--- config.mk ---
export PLATFORM = ihp-sg13g2
export DESIGN_NAME = vt_sensor_readout_avg
export DESIGN_NICKNAME = d
export VERILOG_FILES = /design/src/rtl/vt_sensor_readout_avg.sv
export SDC_FILE = /design/constraint.sdc
export NUM_CORES = 1
export LEC_CHECK = 0
export BUFFER_PORTS_ARGS = -buffer_cell sg13g2_buf_2
export CORE_ASPECT_RATIO = 1.75
export CORE_MARGIN = 20
export CORE_UTILIZATION = 55
export CTS_BUF_LIST = sg13g2_buf_8
export DETAILED_ROUTE_END_ITERATION = 10
export PLACE_DENSITY = 0.77
export SLEW_MARGIN = 10
export SYNTH_ARGS = -nofsm -noshare
export SYNTH_HDL_FRONTEND = slang
export SYNTH_SLANG_ARGS = --single-unit
--- constraint.sdc ---
create_clock -name CLK -period 2.5 [get_ports CLK]
set_clock_uncertainty 0.15 [all_clocks]
set_input_delay 0.25 -clock CLK [delete_from_list [all_inputs] [get_ports CLK]]
set_output_delay 0.25 -clock CLK [all_outputs]
set_load 0.01 [all_outputs]
--- src/rtl/vt_sensor_readout_avg.sv ---
// Readout stage for the ripple-counter sensor: synchronizes TXDV, captures CNT once per
// conversion, averages 2^AVG_LOG2 conversions and presents the mean on a valid/ready port.
module vt_sensor_readout_avg #(
  parameter int AVG_LOG2    = 2,
  parameter int SYNC_STAGES = 2
) (
  input  logic        CLK,
  input  logic        RSTHIGH,
  input  logic        TXDV,
  input  logic [15:0] CNT,
  input  logic        CLR,
  input  logic        OUT_READY,
  output logic [15:0] AVG_OUT,
  output logic        OUT_VALID,
  output logic [15:0] LAST_CNT,
  output logic        OVERRUN
);

  localparam int ACC_W = 16 + AVG_LOG2;
  localparam int IDX_W = (AVG_LOG2 > 0) ? AVG_LOG2 : 1;
  localparam logic [IDX_W-1:0] LAST_IDX = IDX_W'((1 << AVG_LOG2) - 1);

  // Each state's work is registered on the edge that leaves it: CNT is captured when
  // IDLE sees a rise, the accumulator is updated when CAPT exits, ACCUM is the recovery slot.
  localparam logic [1:0] ST_IDLE  = 2'd0;
  localparam logic [1:0] ST_CAPT  = 2'd1;
  localparam logic [1:0] ST_ACCUM = 2'd2;

  logic [SYNC_STAGES-1:0] sync_q;
  logic                   txdv_d_q;
  logic                   txdv_s;
  logic                   rise;

  logic [1:0]       state_q, state_d;
  logic [15:0]      cnt_q, cnt_d;
  logic [15:0]      last_q, last_d;
  logic [ACC_W-1:0] acc_q, acc_d;
  logic [IDX_W-1:0] idx_q, idx_d;
  logic [15:0]      avg_q, avg_d;
  logic             valid_q, valid_d;
  logic             ovr_q, ovr_d;

  logic [ACC_W-1:0] sum;
  logic [15:0]      result;

  assign txdv_s = sync_q[SYNC_STAGES-1];
  assign rise   = txdv_s & ~txdv_d_q;
  assign sum    = acc_q + ACC_W'(cnt_q);
  assign result = 16'(sum >> AVG_LOG2);

  always_comb begin
    // NOTE: every signal driven here gets a default first so no latch is inferred.
    state_d = state_q;
    cnt_d   = cnt_q;
    last_d  = last_q;
    acc_d   = acc_q;
    idx_d   = idx_q;
    avg_d   = avg_q;
    valid_d = valid_q;
    ovr_d   = ovr_q;

    if (valid_q && OUT_READY) valid_d = 1'b0;

    if (CLR) begin
      state_d = ST_IDLE;
      acc_d   = '0;
      idx_d   = '0;
      valid_d = 1'b0;
      ovr_d   = 1'b0;
    end else begin
      case (state_q)
        ST_IDLE: begin
          if (rise) begin
            cnt_d   = CNT;
            last_d  = CNT;
            state_d = ST_CAPT;
          end
        end
        ST_CAPT: begin
          state_d = ST_ACCUM;
          if (idx_q == LAST_IDX) begin
            acc_d = '0;
            idx_d = '0;
            if (!valid_q || OUT_READY) begin
              avg_d   = result;
              valid_d = 1'b1;
            end else begin
              ovr_d = 1'b1;
            end
          end else begin
            acc_d = sum;
            idx_d = idx_q + IDX_W'(1);
          end
        end
        ST_ACCUM: state_d = ST_IDLE;
        default:  state_d = ST_IDLE;
      endcase
    end
  end

  // NOTE: sequential state uses non-blocking assignments only, so every register
  // samples the pre-edge values regardless of statement order.
  always_ff @(posedge CLK or posedge RSTHIGH) begin
    if (RSTHIGH) begin
      sync_q   <= '0;
      txdv_d_q <= 1'b0;
      state_q  <= ST_IDLE;
      cnt_q    <= '0;
      last_q   <= '0;
      acc_q    <= '0;
      idx_q    <= '0;
      avg_q    <= '0;
      valid_q  <= 1'b0;
      ovr_q    <= 1'b0;
    end else begin
      sync_q   <= {sync_q[SYNC_STAGES-2:0], TXDV};
      txdv_d_q <= txdv_s;
      state_q  <= state_d;
      cnt_q    <= cnt_d;
      last_q   <= last_d;
      acc_q    <= acc_d;
      idx_q    <= idx_d;
      avg_q    <= avg_d;
      valid_q  <= valid_d;
      ovr_q    <= ovr_d;
    end
  end

  assign AVG_OUT   = avg_q;
  assign OUT_VALID = valid_q;
  assign LAST_CNT  = last_q;
  assign OVERRUN   = ovr_q;

endmodule

--- ihp-sg13g2_excerpts/config.mk ---
# Some lines of ihp-sg13g2/config.mk
# The design's config.mk overrides what is set with ?=.
export DONT_USE_CELLS += \
sg13g2_lgcp_1 \
sg13g2_sighold \
sg13g2_slgcp_1 \
sg13g2_dfrbp_2
export IO_PLACER_V ?= Metal2
export IO_PLACER_H ?= Metal3
export CORE_MARGIN ?= 17.5
export PLACE_DENSITY ?= 0.65
export MIN_ROUTING_LAYER    ?= Metal2
export MAX_ROUTING_LAYER    ?= Metal5
--- ihp-sg13g2_excerpts/tech.lef ---
# Some lines of ihp-sg13g2/lef/sg13g2_tech.lef
LAYER Metal2
  TYPE ROUTING ;
  DIRECTION VERTICAL ;
  PITCH 0.48 ;
  WIDTH 0.20 ;
END Metal2
LAYER Metal3
  TYPE ROUTING ;
  DIRECTION HORIZONTAL ;
  PITCH 0.42 ;
  WIDTH 0.20 ;
END Metal3
LAYER Metal4
  TYPE ROUTING ;
  DIRECTION VERTICAL ;
  PITCH 0.48 ;
  WIDTH 0.20 ;
END Metal4
LAYER Metal5
  TYPE ROUTING ;
  DIRECTION HORIZONTAL ;
  PITCH 0.42 ;
  WIDTH 0.20 ;
END Metal5
# Some lines of ihp-sg13g2/lef/sg13g2_stdcell.lef
SITE CoreSite
  CLASS CORE ;
  SIZE 0.48 BY 3.78 ;
END CoreSite
--- ihp-sg13g2_excerpts/setRC.tcl ---
# Some lines of ihp-sg13g2/setRC.tcl
# kohm/um and pF/um, for estimates until the routed wires are extracted.
set_layer_rc -layer Metal2 -resistance 2.53519E-03 -capacitance 1.69121E-04
set_layer_rc -layer Metal3 -resistance 1.54329E-03 -capacitance 1.82832E-04
set_layer_rc -layer Metal4 -resistance 6.31424E-04 -capacitance 1.66454E-04
set_layer_rc -layer Metal5 -resistance 6.84051E-04 -capacitance 8.57431E-05
set_wire_rc -signal -resistance 2.07259E-03 -capacitance 1.73072E-04
set_wire_rc -clock -resistance 2.48603E-03 -capacitance 1.44812E-04
--- ihp-sg13g2_excerpts/cells.lib ---
/* Parts of the Liberty data used for synthesis and timing (excerpt, values as in the source).
   Cells: for some kinds of gate, the type with the most instances after synthesis of run 1. It also
   covers part of the worst setup path after synthesis of run 1. Delay tables are given for some
   arcs of that path, cut to the rows and columns near its slews and loads. Where several tables fit
   an arc's edges, the slowest sets its delay; tables that set no delay on this path are left out.
   Further tables are examples, with their first few index points only. Everything else is left out.
   */
/* ihp-sg13g2/lib/sg13g2_stdcell_typ_1p20V_25C.lib */
library (sg13g2_stdcell_typ_1p20V_25C) {
  delay_model : table_lookup;
  capacitive_load_unit (1,pf);
  leakage_power_unit : "1pW";
  time_unit : "1ns";
  voltage_unit : "1V";
  nom_temperature : 25;
  nom_voltage : 1.2;
  operating_conditions (sg13g2_stdcell_typ_1p20V_25C) {
    process : 1;
    temperature : 25;
    voltage : 1.2;
  }
  power_lut_template (POWER_7x7ds1) {
    variable_1 : input_transition_time;
    variable_2 : total_output_net_capacitance;
  }
  lu_table_template (TIMING_DELAY_7x7ds1) {
    variable_1 : input_net_transition;
    variable_2 : total_output_net_capacitance;
  }
  power_lut_template (passive_POWER_7x1ds1) {
    variable_1 : input_transition_time;
  }
  cell (sg13g2_a221oi_1) {
    area : 14.5152;
    pin (Y) {
      direction : "output";
      function : "!((A1*A2)+(B1*B2)+C1)";
      timing () {
        related_pin : "B2";
        timing_sense : negative_unate;
        timing_type : combinational;
        when : "(A1 * !A2 * B1 * !C1)";
        cell_fall (TIMING_DELAY_7x7ds1) {
          index_1 ("0.0186, 0.0966, 0.174");
          index_2 ("0.001, 0.0234, 0.039");
          values ( \
            "0.0498867, 0.144557, 0.208951", \
            "0.0800068, 0.18212, 0.247017", \
            "0.100425, 0.214726, 0.282057" \
          );
        }
      }
    }
    pin (A1) {
      direction : "input";
      capacitance : 0.00296655;
      rise_capacitance : 0.00294125;
      fall_capacitance : 0.00299185;
    }
    pin (A2) {
      direction : "input";
      capacitance : 0.00300247;
      rise_capacitance : 0.00305076;
      fall_capacitance : 0.00295419;
    }
    pin (B1) {
      direction : "input";
      capacitance : 0.00292453;
      rise_capacitance : 0.00291621;
      fall_capacitance : 0.00293285;
    }
    pin (B2) {
      direction : "input";
      capacitance : 0.00302059;
      rise_capacitance : 0.00308525;
      fall_capacitance : 0.00295594;
    }
    pin (C1) {
      direction : "input";
      capacitance : 0.0028559;
      rise_capacitance : 0.00293337;
      fall_capacitance : 0.00277843;
    }
  }
  cell (sg13g2_dfrbpq_1) {
    area : 48.9888;
    cell_leakage_power : 510.516;
    pin (Q) {
      direction : "output";
      function : "IQ";
      timing () {
        related_pin : "CLK";
        timing_sense : non_unate;
        timing_type : rising_edge;
        cell_rise (TIMING_DELAY_7x7ds1) {
          index_1 ("0.0186, 0.0966, 0.174");
          index_2 ("0.0234, 0.039");
          values ( \
            "0.221556, 0.264872", \
            "0.259702, 0.303134", \
            "0.28525, 0.328671" \
          );
        }
      }
    }
    pin (CLK) {
      direction : "input";
      capacitance : 0.00276968;
      rise_capacitance : 0.00296935;
      fall_capacitance : 0.00253673;
      internal_power () {
        rise_power (passive_POWER_7x1ds1) {
          index_1 ("0.0186, 0.0966");
          values ( \
            "0.0110468, 0.0106605" \
          );
        }
      }
    }
    pin (D) {
      direction : "input";
      capacitance : 0.00141962;
      rise_capacitance : 0.00140953;
      fall_capacitance : 0.00142972;
    }
    pin (RESET_B) {
      direction : "input";
      capacitance : 0.00508666;
      rise_capacitance : 0.00509659;
      fall_capacitance : 0.00507838;
    }
    ff (IQ,IQN) {
      clear : "RESET_B'";
      clocked_on : "CLK";
      next_state : "D";
    }
  }
  cell (sg13g2_nand2_1) {
    area : 7.2576;
    cell_leakage_power : 81.2456;
    pin (Y) {
      direction : "output";
      function : "!(A*B)";
    }
    pin (A) {
      direction : "input";
      capacitance : 0.00288593;
      rise_capacitance : 0.00292764;
      fall_capacitance : 0.00284422;
    }
    pin (B) {
      direction : "input";
      capacitance : 0.00297812;
      rise_capacitance : 0.00309603;
      fall_capacitance : 0.0028602;
    }
  }
  cell (sg13g2_nand3_1) {
    area : 9.072;
    pin (Y) {
      direction : "output";
      function : "!(A*B*C)";
      timing () {
        related_pin : "C";
        timing_sense : negative_unate;
        timing_type : combinational;
        cell_rise (TIMING_DELAY_7x7ds1) {
          index_1 ("0.0186, 0.0966, 0.174");
          index_2 ("0.001, 0.0234");
          values ( \
            "0.0313866, 0.0958941", \
            "0.0617536, 0.139592", \
            "0.0792797, 0.175198" \
          );
        }
      }
    }
    pin (A) {
      direction : "input";
      capacitance : 0.00287977;
      rise_capacitance : 0.00291574;
      fall_capacitance : 0.0028438;
    }
    pin (B) {
      direction : "input";
      capacitance : 0.00300949;
      rise_capacitance : 0.00311491;
      fall_capacitance : 0.00290407;
    }
    pin (C) {
      direction : "input";
      capacitance : 0.00297917;
      rise_capacitance : 0.00310025;
      fall_capacitance : 0.00285809;
    }
  }
  cell (sg13g2_nor2_1) {
    area : 7.2576;
    cell_leakage_power : 82.9235;
    pin (Y) {
      direction : "output";
      function : "!(A+B)";
    }
    pin (A) {
      direction : "input";
      capacitance : 0.00304068;
      rise_capacitance : 0.00301218;
      fall_capacitance : 0.00306918;
    }
    pin (B) {
      direction : "input";
      capacitance : 0.00291906;
      rise_capacitance : 0.00299277;
      fall_capacitance : 0.00284534;
    }
  }
  cell (sg13g2_nor4_2) {
    area : 21.7728;
    pin (Y) {
      direction : "output";
      function : "!(A+B+C+D)";
      timing () {
        related_pin : "B";
        timing_sense : negative_unate;
        timing_type : combinational;
        cell_fall (TIMING_DELAY_7x7ds1) {
          index_1 ("0.0186, 0.0966, 0.174");
          index_2 ("0.001, 0.0468");
          values ( \
            "0.028477, 0.0832335", \
            "0.0602531, 0.130685", \
            "0.0791979, 0.167678" \
          );
        }
      }
    }
    pin (A) {
      direction : "input";
      capacitance : 0.00575888;
      rise_capacitance : 0.00569235;
      fall_capacitance : 0.0058254;
    }
    pin (B) {
      direction : "input";
      capacitance : 0.00571716;
      rise_capacitance : 0.00569981;
      fall_capacitance : 0.0057345;
    }
    pin (C) {
      direction : "input";
      capacitance : 0.00567206;
      rise_capacitance : 0.00570015;
      fall_capacitance : 0.00564397;
    }
    pin (D) {
      direction : "input";
      capacitance : 0.00553397;
      rise_capacitance : 0.00571868;
      fall_capacitance : 0.00534926;
    }
  }
  cell (sg13g2_o21ai_1) {
    area : 9.072;
    cell_leakage_power : 126.64;
    pin (Y) {
      direction : "output";
      function : "!((A1+A2)*B1)";
      timing () {
        related_pin : "A2";
        timing_sense : negative_unate;
        timing_type : combinational;
        cell_fall (TIMING_DELAY_7x7ds1) {
          index_1 ("0.3294, 0.6408");
          index_2 ("0.001, 0.0234");
          values ( \
            "0.0903018, 0.244209", \
            "0.105905, 0.314431" \
          );
        }
      }
      internal_power () {
        related_pin : "B1";
        rise_power (POWER_7x7ds1) {
          index_1 ("0.0186, 0.0966, 0.174");
          index_2 ("0.001, 0.0234, 0.039");
          values ( \
            "0.00172614, 0.00224959, 0.00224182", \
            "0.00156982, 0.00200902, 0.00204874", \
            "0.00172095, 0.00186158, 0.00200056" \
          );
        }
      }
    }
    pin (A1) {
      direction : "input";
      capacitance : 0.00337155;
      rise_capacitance : 0.00346418;
      fall_capacitance : 0.00327892;
    }
    pin (A2) {
      direction : "input";
      capacitance : 0.0033406;
      rise_capacitance : 0.00352754;
      fall_capacitance : 0.00315366;
    }
    pin (B1) {
      direction : "input";
      capacitance : 0.00320963;
      rise_capacitance : 0.00329962;
      fall_capacitance : 0.00311964;
    }
  }
  cell (sg13g2_or4_1) {
    area : 14.5152;
    pin (X) {
      direction : "output";
      function : "(A+B+C+D)";
      timing () {
        related_pin : "D";
        timing_sense : positive_unate;
        timing_type : combinational;
        cell_fall (TIMING_DELAY_7x7ds1) {
          index_1 ("0.0186, 0.0966");
          index_2 ("0.001, 0.0234");
          values ( \
            "0.140717, 0.227439", \
            "0.166576, 0.253652" \
          );
        }
      }
    }
    pin (A) {
      direction : "input";
      capacitance : 0.00258785;
      rise_capacitance : 0.00260102;
      fall_capacitance : 0.00257468;
    }
    pin (B) {
      direction : "input";
      capacitance : 0.00249715;
      rise_capacitance : 0.00253225;
      fall_capacitance : 0.00246206;
    }
    pin (C) {
      direction : "input";
      capacitance : 0.00246439;
      rise_capacitance : 0.00251537;
      fall_capacitance : 0.00241342;
    }
    pin (D) {
      direction : "input";
      capacitance : 0.00238229;
      rise_capacitance : 0.00248657;
      fall_capacitance : 0.00227801;
    }
  }
}
* Yosys cells after proc, flatten, opt, wreduce, memory -nomap -nowiden
Cells that the tools add are included.
Operators by class: add/sub/neg operators 2, eq/ne operators 4, muxes and demuxes 18, bitwise logic cells 3, reduce and logical (&&, ||, !) cells 9
Operator list (number):
- $mux W18 | 3
- $add A18 B16 Y18 | 1
- $mux W2 | 5
- $mux W1 | 9
- $reduce_and A3 Y1 | 2
- $pmux W2 S2 | 1
- $reduce_and A4 Y1 | 1
- $reduce_bool A2 Y1 | 2
- $ne A3 B3 Y1 const B | 1
- $add A2 B1 Y2 const B | 1
- $eq A2 B1 Y1 const B | 1
- $eq A2 B2 Y1 const B | 1
- $logic_not A2 Y1 | 1
- $ne A2 B2 Y1 const B | 1
- $not A1 Y1 | 2
- $and A1 B1 Y1 | 1
- $logic_and A1 B1 Y1 | 1
- $logic_not A1 Y1 | 1
- $logic_or A1 B1 Y1 | 1
Word-level totals: flip-flop bits (word level) 59, bits of input ports 21, output and inout port bits 34

* Logic depth before layout (Yosys ltp)
Gate-level depths: netlist of run 1.
word-level depth 6, depth in mapped cells 11, mapped depth without buffers 11

* Worst setup path before layout of run 1
No wires, ideal clock.
kind flip-flop to flip-flop, start point reg LAST_CNT[1] (netlist name), end point reg avg_q[15], in the netlist AVG_OUT[15], library setup time 119 ps, data arrival time 1895 ps, slack 336 ps, stages on the path, launching flop included 12, clock period less this slack 2164 ps, cell sequence dfrbpq_1 a22oi_1 nor3_2 a221oi_1 o21ai_1 nand4_1 a221oi_1 o21ai_1 a221oi_1 nor4_2 or4_1 nand3_1
RTL lines:
- to (signal assigned) | RTL line 123 | avg_q <= avg_d;
- to (decl) | RTL line 39 | logic [15:0] avg_q, avg_d;

* Cells and area after synthesis of run 1, for the excerpt's cell types
Cells by type:
- dfrbpq_1 | number 59, area 2890.3 sq um
- o21ai_1 | number 47, area 426.4 sq um
- nand2_1 | number 41, area 297.6 sq um
- nor2_1 | number 26, area 188.7 sq um
- nand3_1 | number 9, area 81.6 sq um
- a221oi_1 | number 4, area 58.1 sq um
- or4_1 | number 2, area 29.0 sq um
- nor4_2 | number 1, area 21.8 sq um
- other types (20) | number 159, area 1775.9 sq um
- all cells | number 348, area 5769.4 sq um

* Slew, load and delay along the worst setup path after synthesis of run 1
No wires, ideal clock.
Start of the path: kind flip-flop to flip-flop, launch clock arrival 0.0000 ns
Arc by arc:
- dfrbpq_1 | arc CLK -> Q, edge in and out rise -> rise, slew at the input 0.0000 ns, output load 0.0247 pF, arc delay 0.2160 ns, arrival at the output 0.2160 ns
- a22oi_1 | arc A1 -> Y, edge in and out rise -> fall, slew at the input 0.1082 ns, output load 0.0089 pF, arc delay 0.1173 ns, arrival at the output 0.3333 ns
- nor3_2 | arc A -> Y, edge in and out fall -> rise, slew at the input 0.0896 ns, output load 0.0060 pF, arc delay 0.1154 ns, arrival at the output 0.4486 ns
- a221oi_1 | arc B2 -> Y, edge in and out rise -> fall, slew at the input 0.0781 ns, output load 0.0111 pF, arc delay 0.1180 ns, arrival at the output 0.5667 ns
- o21ai_1 | arc A2 -> Y, edge in and out fall -> rise, slew at the input 0.1125 ns, output load 0.0093 pF, arc delay 0.1543 ns, arrival at the output 0.7209 ns
- nand4_1 | arc C -> Y, edge in and out rise -> fall, slew at the input 0.1372 ns, output load 0.0058 pF, arc delay 0.1545 ns, arrival at the output 0.8754 ns
- a221oi_1 | arc A1 -> Y, edge in and out fall -> rise, slew at the input 0.1118 ns, output load 0.0217 pF, arc delay 0.3265 ns, arrival at the output 1.2020 ns
- o21ai_1 | arc A2 -> Y, edge in and out rise -> fall, slew at the input 0.3350 ns, output load 0.0178 pF, arc delay 0.2065 ns, arrival at the output 1.4085 ns
- a221oi_1 | arc B1 -> Y, edge in and out fall -> rise, slew at the input 0.1499 ns, output load 0.0057 pF, arc delay 0.1792 ns, arrival at the output 1.5877 ns
- nor4_2 | arc B -> Y, edge in and out rise -> fall, slew at the input 0.1531 ns, output load 0.0158 pF, arc delay 0.1012 ns, arrival at the output 1.6889 ns
- or4_1 | arc D -> X, edge in and out fall -> fall, slew at the input 0.0670 ns, output load 0.0029 pF, arc delay 0.1640 ns, arrival at the output 1.8529 ns
- nand3_1 | arc C -> Y, edge in and out fall -> rise, slew at the input 0.0417 ns, output load 0.0014 pF, arc delay 0.0416 ns, arrival at the output 1.8945 ns
At the end point: data arrival time 1.8945 ns, data required time 2.2310 ns, slack 0.3365 ns

==> impl_results.md, run 1 <==
* Synth unique cells at 28
* CP Data Arrival Time at 2280 ps
* Status: complete, but fails checks
* Slew HR at approximately 90%
* Finish-stage setup viols at 0
* Design area at about 7000 µm²
* Post-Syn Nets at 369
* Synth warn at 1
* Most common cell after layout, fill and taps aside: dfrbpq_1
* Fin crit period at roughly 2300 ps
* CTS clk-pin slew, worst paths at roughly 30 ps
* Chip width at approximately 120 µm
* CTS tree: built
* Failing checks: fanout limit
* Area Growth Syn to Fin at 18.6%
* PD cells at between 300 and 400 nW/µm²
* Worst IR Drop VDD at slightly below 6 mV
* Gate Count Post-Synth at roughly 350
* Power, Total at approximately 2.5 mW
* Worst-Skew Late Latency at ~220 ps
* First-pass GRT wire length at roughly 17,000 µm
* # fillers at roughly 520
* Final Cycle Share at just over 90%
* Antenna cells at 0
* HP Class: primary input to flop
* Multi-input logic area at around 2700 µm²
* Initial Utilization at between 50% and 60%
* Total area of sequential cells at approximately 2900 µm²
* Fmax at between 0.4 and 0.5 GHz
* Synth area leader: dfrbpq_1
* Post-Syn Area at just under 6000 µm²
* Clock sinks at 59
* Core box area at between 10,000 and 15,000 µm²
* # IOs at 55
* Seq/Total Area, Yosys at between 50% and 60%
* Vias/cell at about 6.2
* Initial antenna violation count at 0
* Cts bufs inserted at 17
* Clk root buf: buf_8
* Post-cts sizing count at 0
* Top FF cell, synth: dfrbpq_1
* Initial DRT Pass Iterations at 4
* Final Hold Vio Count at 0
* Chip height at 175 µm
* Final RePlAce weighted congestion at slightly above 0.5
* Number of max-cap violations at 0
* Syn_area_per_cell at ~17 µm²
* Worst setup EP type: flop
* Vias at around 2,800
* Leak at roughly 250 nW
* All-Layer GR Usage at under 10%
* Worst EP required at between 2000 and 2500 ps
* Buffers added on ports at 54
* Critical Path Start Type: flop
* WL final at about 11,000 µm
* Crit-path max FO at 5
* Setup TNS at 0 ps
* Commonest cells after routing, fill and taps aside: dfrbpq_1 (59), buf_2 (55), o21ai_1 (47)
* Core Rows at 35
* Area contributors post-synth: dfrbpq_1 (50%), o21ai_1 (7.4%), nand2_1 (5.2%)
* Share of the synthesized area in the top cell type at around half
* R2r setup slk at 160 ps
* CP Class: flop to flop
* Worst slew pin tran at 263 ps
* Overflow after GRT at 0
* Share of layout cells above drive strength 1 at between 15 and 20%
* Residual DRC count at 0
* Max-fanout violation count at 1
* # H-tree levels at 4
* Pins Over Slew Limit at 0
* Number of global-route vias before repair at around 2,600
* Final #Nets at 463
* Drt initial violations at approximately 150
* Well-Tap Cells at 0
* DR WL/cell at about 24 µm
* Largest net degree at the start of global routing at 17
* DP HPWL at ~8500 µm
* Detail Route Antenna Nets at 0
* Post-DP Area at 6380 µm²
* Die area at 20,600 µm²
* Deepest clock path buffer count at 2
* Flops & latches, synth at 59
## sequential cells by signal, summed over array words and instances, names as in the netlist
register / flops
txdv_d_q: 1
LAST_CNT: 16
acc_q: 18
OUT_VALID: 1
idx_q: 2
state_q: 2
OVERRUN: 1
AVG_OUT: 16
sync_q: 2
## area by class of cell
cell class	count	area share, %
clock buffer	17	5.86
clock inverter	5	0.398
inverter	16	1.27
multi-input combinational	260	39.2
sequential	59	42.2
timing repair buffer	88	11.0
## logic make-up (layout without fill, tap and decap cells)
kind of cell	after synthesis	count (layout)	synth area share, %
DFF	59	59	50.1
and+or+nand+nor	126	126	18.8
buffers and inverters	29	126	3.40
AOI/OAI and AO/OA	89	89	15.5
xor gates and xnor gates	31	31	7.80
muxes	14	14	4.40
## cell usage after synthesis (3+ instances only)
cell / n
a21o_1: 13
a21oi_1: 14
a221oi_1: 4
a22oi_1: 11
and2_1: 5
buf_1: 11
dfrbpq_1: 59
inv_1: 16
mux2_1: 14
nand2_1: 41
nand2b_1: 10
nand3_1: 9
nand3b_1: 3
nand4_1: 3
nor2_1: 26
nor2b_1: 4
nor3_1: 11
o21ai_1: 47
or2_1: 4
xnor2_1: 20
xor2_1: 11
## final timing paths
path | from | to | depth (start not counted)
max | LAST_CNT[0] | AVG_OUT[14] | 13
min reg2reg | sync_q[0] | sync_q[1] | 0
min in group asynchronous | RSTHIGH | LAST_CNT[2] | 2
max in group asynchronous | RSTHIGH | AVG_OUT[10] | 5
max reg2reg | LAST_CNT[0] | AVG_OUT[14] | 13
min | CNT[15] | LAST_CNT[15] | 3
## where the power goes
group	total, mW	internal, mW	switching [mW]
registers	1.44	1.37	0.0618
clock network	0.767	0.499	0.268
logic	0.346	0.159	0.187
total	2.55	2.03	0.517
## per-stage QoR
| step | setup slack [ps] | std cells | hold WS [ps] | utilization (%) |
|---|---|---|---|---|
| finish | 164 | 445 | 36.9 | 67.4 |
| global route | -3.29 | 445 | 24.0 | 67.4 |
| CTS | 177 | 443 | 28.5 | 67.2 |
| detailed placement | 187 | 420 | 36.1 | 62.8 |
| global placement | 302 | 420 | 34.7 | 62.8 |
| floorplan | 336 | 348 | 33.6 | - |
## worst max-delay path, cell delays in order, from the launching register on
cell      delay, ps
dfrbpq_1        210
a22oi_1         150
nor3_2           90
a221oi_1        230
o21ai_1         160
a21oi_1         140
a221oi_1         60
buf_2           120
o21ai_1         170
buf_1           130
a21oi_1          80
nor4_2          270
xnor2_1         160
a21oi_1          90
## what timing repair did
action / 4_1_cts / 5_1_grt
setup endpoints to repair: 0 / 7
endpoints found under the hold margin: 1 / 0
setup buffers: 0 / 2
hold buffers: 1 / 0
## layer usage
layer | vias up | routed length [µm] | global-route usage [%]
Metal3 | 101 | 3990 | 9.87
Metal5 | - | 0 | 0
Metal2 | 1214 | 6390 | 22.6
Metal1 | 1444 | - | -
Metal4 | 0 | 484 | 0.0230
(Power assumes the default switching activity.)
==> run 2: changes to the inputs <==
--- a/config.mk
+++ b/config.mk
@@ -5,13 +5,16 @@
 export SDC_FILE = /design/constraint.sdc
 export NUM_CORES = 1
 export LEC_CHECK = 0
-export BUFFER_PORTS_ARGS = -buffer_cell sg13g2_buf_2
+export ABC_CLOCK_PERIOD_IN_PS = 2500
+export CELL_PAD_IN_SITES_DETAIL_PLACEMENT = 1
+export CELL_PAD_IN_SITES_GLOBAL_PLACEMENT = 1
 export CORE_ASPECT_RATIO = 1.75
 export CORE_MARGIN = 20
-export CORE_UTILIZATION = 55
+export CORE_UTILIZATION = 51
 export CTS_BUF_LIST = sg13g2_buf_8
 export DETAILED_ROUTE_END_ITERATION = 10
-export PLACE_DENSITY = 0.77
+export DONT_BUFFER_PORTS = 1
+export PLACE_DENSITY = 0.81
 export SLEW_MARGIN = 10
 export SYNTH_ARGS = -nofsm -noshare
 export SYNTH_HDL_FRONTEND = slang
==> impl_results.md, run 2 (synthesis gave the netlist of run 1 again) <==
* Status: complete, but fails checks
* Failing checks: fanout limit
* Core Rows at 36 (+2.9%)
* Die area at 21,800 µm² (+5.6%)
* WL Metal3 at 4320 µm (+8.2%)
* Sequential power share at 57.0% (+0.6 points)
* Residual DRC count at 0 (unchanged)
* Pins Over Slew Limit at 0 (unchanged)
* Psw at 530 µW (+2.6%)
* Non-filler instance count after layout at 410 (-7.9%)
* Area Growth Syn to Fin at 15.2%
* Worst EP required at 2450 ps (about the same)
* Worst IR Drop VDD at 2.85 mV (-52%)
* Overflow after GRT at 0 (unchanged)
* All-Layer GR Usage at 7.73% (+0.027 points)
* Vias/cell at 6.49 (+4.6%)
* Fmax at 0.428 GHz (about the same)
* Number of global-route vias before repair at 2,620 (+1.3%)
* CP Data Arrival Time at 2290 ps (about the same)
* Final #Nets at 428 (-7.6%)
* Deepest clock path buffer count at 2 (unchanged)
* Share of layout cells above drive strength 1 at 6.10% (-11 points)
* Sw frac at 20.8% (+0.57 points)
* R2r setup slk at 170 ps (about the same)
* Max reg flops at 18 (unchanged)
* CTS clk-pin slew, worst paths at 30 ps (about the same)
* Drt initial violations at 113 (-23%)
* Detail Route Antenna Nets at 0 (unchanged)
* Chip height at 181 µm (+3.0%)
* Clock sinks at 59 (unchanged)
* Finish-stage setup viols at 0 (unchanged)
* WL Metal2 at 7130 µm (+12%)
* CTS tree: built
* Hold Path Cell Cnt at 0 (-3)
* Final Cycle Share at 93.4% (about the same)
* DR WL/cell at 29.0 µm (+19%)
* Hold_sp: sync_q[1]
* Slew HR at 89.1% (-0.39 points)
* Number of max-cap violations at 0 (unchanged)
* Initial antenna violation count at 0 (unchanged)
* CP Class: flop to flop
* # IOs at 55 (unchanged)
* Layout Utilization at 60.9% (-6.4 points)
* PD cells at 383 nW/µm² (+2.8%)
* Fin crit period at 2330 ps (-0.999 ps)
* Max-fanout violation count at 1 (unchanged)
* Initial DRT Pass Iterations at 4 (unchanged)
* Most common cell after layout, fill and taps aside: dfrbpq_1
* # fillers at 716 (+38%)
* Chip width at 120 µm (+2.5%)
* Buffers added on ports at 0 (-100%)
* Core box area at 10,900 µm² (+7.4%)
* DR top layer: Metal4
* R2R depth at 14 (+1)
* DR WL Metal4 at 447 µm (-7.6%)
* Worst slew pin tran at 273 ps (+9.69 ps)
* Comb pwr share at 12.2% (-1.4 points)
* HP Class: flop to flop
* Worst-Skew Late Latency at 230 ps (about the same)
* Cts bufs inserted at 17 (unchanged)
* Multi-input logic area at 2680 µm² (unchanged)
* Initial Utilization at 52.9% (-3.9 points)
* Antenna cells at 0 (unchanged)
* Total area of sequential cells at 2890 µm² (unchanged)
* First-pass GRT wire length at 18,200 µm (+5.5%)
* Final Hold Vio Count at 0 (unchanged)
* Final RePlAce weighted congestion at 0.518 (+2.3%)
* Internal power at 2.01 mW (-0.92%)
* # H-tree levels at 4 (unchanged)
* DP HPWL at 8890 µm (+4.3%)
* WL final at 11,900 µm (+9.5%)
* Well-Tap Cells at 0 (unchanged)
* Clock power share at 30.8% (+0.7 points)
* Vias at 2,660 (-3.6%)
* Worst setup EP type: flop
* R2R Path End: AVG_OUT[14]
* Critical Path Start Type: flop
* End of the worst hold path: txdv_d_q
* Largest net degree at the start of global routing at 17 (unchanged)
* Placed cells at 366 (-13%)
* Crit-path max FO at 5 (unchanged)
* Post-cts sizing count at 0 (unchanged)
* Reg2Reg Launch Point: LAST_CNT[3]
* Most flops, register: acc_q
* Commonest cells after routing, fill and taps aside: dfrbpq_1 (59), o21ai_1 (47), nand2_1 (41)
* Leak at 262 nW (+5.6%)
* Clk root buf: buf_8
run 2: worst max-delay path by stage:
| stage | start | to | slack (ps) | depth (start not counted) |
|---|---|---|---|---|
| floorplan | LAST_CNT[1] | AVG_OUT[15] | 340 | 11 |
| global placement | LAST_CNT[1] | acc_q[12] | 220 | 11 |
| detailed placement | LAST_CNT[3] | AVG_OUT[14] | 140 | 12 |
| CTS | LAST_CNT[1] | AVG_OUT[10] | 80 | 11 |
| global route | LAST_CNT[1] | AVG_OUT[10] | -10 | 13 |
| finish | LAST_CNT[3] | AVG_OUT[14] | 170 | 14 |
run 2: layer usage:
layer | up-vias | GRT usage, %
Metal4 | 0 | 0.0847
Metal3 | 64 | 9.93
Metal5 | - | 0
Metal1 | 1375 | -
Metal2 | 1221 | 22.2
run 2: timing repair:
| action | in CTS | in global routing |
|---|---|---|
| hold buffers | 15 | 3 |
| endpoints found under the setup margin | 0 | 10 |
| setup buffers | 0 | 4 |
| endpoints found under the hold margin | 20 | 3 |
run 2: stage by stage:
step	setup TNS, ps	instance area [µm²]	power [mW]	setup WS [ps]	hold slack, ps
floorplan	0	5770	1.67	336	33.6
global placement	0	5890	1.74	220	44.2
detailed placement	0	5890	1.75	138	54.1
CTS	0	6560	2.55	77.5	0.640
global route	-14.9	6640	2.65	-14.9	52.9
finish	0	6640	2.54	165	61.9
run 2: worst max-delay path: stages, from the launching register on:
cell and delay, ps:
dfrbpq_1 230, nor2_1 140, o21ai_1 100, a221oi_1 170
buf_2 130, o21ai_1 100, a21oi_1 130, a221oi_1 60
buf_2 120, o21ai_1 120, buf_1 140, a21oi_1 90
nor4_2 270, xnor2_1 160, a21oi_1 90
run 2: power by group through the flow:
stage                     sequential [mW]  clock [mW]  combinational, mW
after floorplan                      1.44           0              0.231
after global placement               1.46           0              0.276
after detailed placement             1.46           0              0.289
after CTS                            1.45       0.791              0.307
after global routing                 1.46       0.841              0.342
final                                1.45       0.783              0.311
run 2: layout make-up:
cell class                      count  share of cell area [%]
Multi-Input combinational cell    260                    40.4
Sequential cell                    59                    43.5
Clock buffer                       17                    6.03
Timing Repair Buffer               53                    8.36
Clock inverter                      5                   0.410
Inverter                           16                    1.31
==> run 3: changes to the inputs <==
==> constraint.sdc (replaced) <==
create_clock -name CLK -period 2.5 [get_ports CLK]
set_clock_uncertainty 0.15 [all_clocks]
set_input_delay 0.125 -clock CLK [delete_from_list [all_inputs] [get_ports CLK]]
set_output_delay 0.125 -clock CLK [all_outputs]
set_load 0.01 [all_outputs]
==> impl_results.md, run 3 (synthesis gave the netlist of run 1 again) <==
* Area Growth Syn to Fin at 15.9%
* Worst IR Drop VDD at 1.69 mV (-41%)
* Vias/cell at 6.40 (-1.3%)
* Most flops, register: acc_q
* WL Metal2 at 7440 µm (+4.5%)
* Largest net degree at the start of global routing at 17 (unchanged)
* Failing checks: fanout limit
* DR WL/cell at 28.9 µm (-0.28%)
* Drt initial violations at 133 (+18%)
* Overflow after GRT at 0 (unchanged)
* Buffers added on ports at 0 (unchanged)
* Clock power share at 30.7% (about the same)
* Die area at 21,800 µm² (unchanged)
* Psw at 531 µW (+0.12%)
* Slowest stage cell, crit path: nor4_2
* Commonest cells after routing, fill and taps aside: dfrbpq_1 (59), o21ai_1 (47), nand2_1 (40)
* Max-fanout violation count at 1 (unchanged)
* Core Rows at 36 (unchanged)
* Setup TNS at 0 ps (unchanged)
* Worst-path cell chain: nor2_1 -> o21ai_1 -> a221oi_1 -> buf_2 -> o21ai_1 -> a21oi_1 -> a221oi_1 -> buf_2 -> o21ai_1 -> buf_1 -> a21oi_1 -> nor4_2 -> xnor2_1 -> a21oi_1
* All-Layer GR Usage at 7.88% (+0.15 points)
* Initial antenna violation count at 0 (unchanged)
* Leak at 263 nW (+0.48%)
* Initial DRT Pass Iterations at 4 (unchanged)
* Well-Tap Cells at 0 (unchanged)
* Initial Utilization at 52.9% (unchanged)
* CP Class: flop to flop
* Detail Route Antenna Nets at 0 (unchanged)
* Clock sinks at 59 (unchanged)
* Sequential power share at 56.9% (about the same)
* Comb pwr share at 12.4% (+0.2 points)
* Worst-Skew Late Latency at 230 ps (about the same)
* Number of max-cap violations at 0 (unchanged)
* Sw frac at 20.8% (about the same)
* Cts bufs inserted at 17 (unchanged)
* Critical Path Start Type: flop
* Clk root buf: buf_8
* First-pass GRT wire length at 18,200 µm (about the same)
* Fin crit period at 2380 ps (+40.4 ps)
* Chip height at 181 µm (unchanged)
* Max reg flops at 18 (unchanged)
* Worst setup EP type: flop
* Status: complete, but fails checks
* Deepest clock path buffer count at 2 (unchanged)
* PD cells at 381 nW/µm² (-0.51%)
* Number of global-route vias before repair at 2,603 (-0.65%)
* Final Hold Slack at 37.8 ps (-24.2 ps)
* Most common cell after layout, fill and taps aside: dfrbpq_1
* Post-DP Area at 5890 µm² (about the same)
* Final RePlAce weighted congestion at 0.518 (about the same)
* Pins Over Slew Limit at 0 (unchanged)
* CTS clk-pin slew, worst paths at 30 ps (about the same)
* WL final at 12,000 µm (+0.93%)
* Core box area at 10,900 µm² (unchanged)
* HP Class: primary input to asynchronous set/reset pin
* Final Hold Vio Count at 0 (unchanged)
* Worst EP required at 2450 ps (about the same)
* Internal power at 2.02 mW (+0.18%)
* Layout Utilization at 61.3% (+0.42 points)
* Design area at 6690 µm² (+0.68%)
* Finish-stage setup viols at 0 (unchanged)
* Chip width at 120 µm (unchanged)
* Residual DRC count at 0 (unchanged)
* DP HPWL at 8710 µm (-2.0%)
* Share of layout cells above drive strength 1 at 5.78% (-0.31 points)
* Antenna cells at 0 (unchanged)
* Power, Total at 2.55 mW (+0.17%)
* CP Data Arrival Time at 2320 ps (+30 ps)
* Largest stage delay, worst path at 250 ps (-20 ps)
* Vias at 2,657 (-0.11%)
* Fmax at 0.421 GHz (-1.7%)
* Slew HR at 89.8% (+0.64 points)
* Crit-path max FO at 5 (unchanged)
* CTS tree: built
* # fillers at 706 (-1.4%)
* # H-tree levels at 4 (unchanged)
* DR WL Metal4 at 240 µm (-46%)
* WL Metal3 at 4320 µm (about the same)
* R2r setup slk at 120 ps (-40 ps)
* Worst slew pin tran at 256 ps (-16.1 ps)
* # IOs at 55 (unchanged)
* Final #Nets at 433 (+1.2%)
* Final Cycle Share at 95.0% (+1.6 points)
-- run 3: repair_timing --
| action | in CTS | in global routing |
|---|---|---|
| endpoints found under the setup margin | 0 | 11 |
| endpoints found under the hold margin | 26 | 0 |
| setup buffers | 0 | 8 |
| hold buffers | 19 | 0 |
| gates resized for setup | 0 | 1 |
-- run 3: critical path: cells and delay by family (launching register included) --
| kind | cells | cell delay, ps |
|---|---|---|
| xor gates and xnor gates | 1 | 170 |
| buffers and inverters | 3 | 390 |
| DFF | 1 | 240 |
| and+or+nand+nor | 2 | 400 |
| AOI/OAI and AO/OA | 8 | 890 |
-- run 3: worst paths after layout --
check	start	to	cells after the start
max in group asynchronous	RSTHIGH	AVG_OUT[9]	3
hold reg to reg	sync_q[0]	sync_q[1]	0
hold / removal	RSTHIGH	AVG_OUT[0]	1
setup / recovery	LAST_CNT[3]	AVG_OUT[14]	14
setup reg to reg	LAST_CNT[3]	AVG_OUT[14]	14
min in group CLK	sync_q[0]	sync_q[1]	0
-- run 3: per-stage QoR --
stage          worst slack, ps  instances
2_1_floorplan              336        348
3_3_place_gp               227        366
3_5_place_dp               153        366
4_1_cts                    128        407
5_1_grt                  -14.5        415
6_report                   125        415
-- run 3: per-layer routing --
metal,GRT usage [%],part of all wire (%),vias to the layer above
Metal1,-,-,1383
Metal2,23.1,62,1231
Metal3,9.83,36,41
Metal4,0,2.0,2
Metal5,0,0.0083,-
-- run 3: final cells by class --
class	count	area, µm²	area share, %
Inverter	16	87.1	1.30
Timing Repair Buffer	58	597	8.92
Multi-Input combinational cell	260	2690	40.2
Clock buffer	17	401	5.99
Clock inverter	5	27.2	0.407
Sequential cell	59	2890	43.2
-- run 3: power groups by stage --
stage / clock network [mW] / registers, mW / logic (mW)
floorplan: 0 / 1.44 / 0.231
global placement: 0 / 1.46 / 0.277
detailed placement: 0 / 1.46 / 0.286
CTS: 0.797 / 1.45 / 0.308
global route: 0.839 / 1.46 / 0.350
finish: 0.782 / 1.45 / 0.317
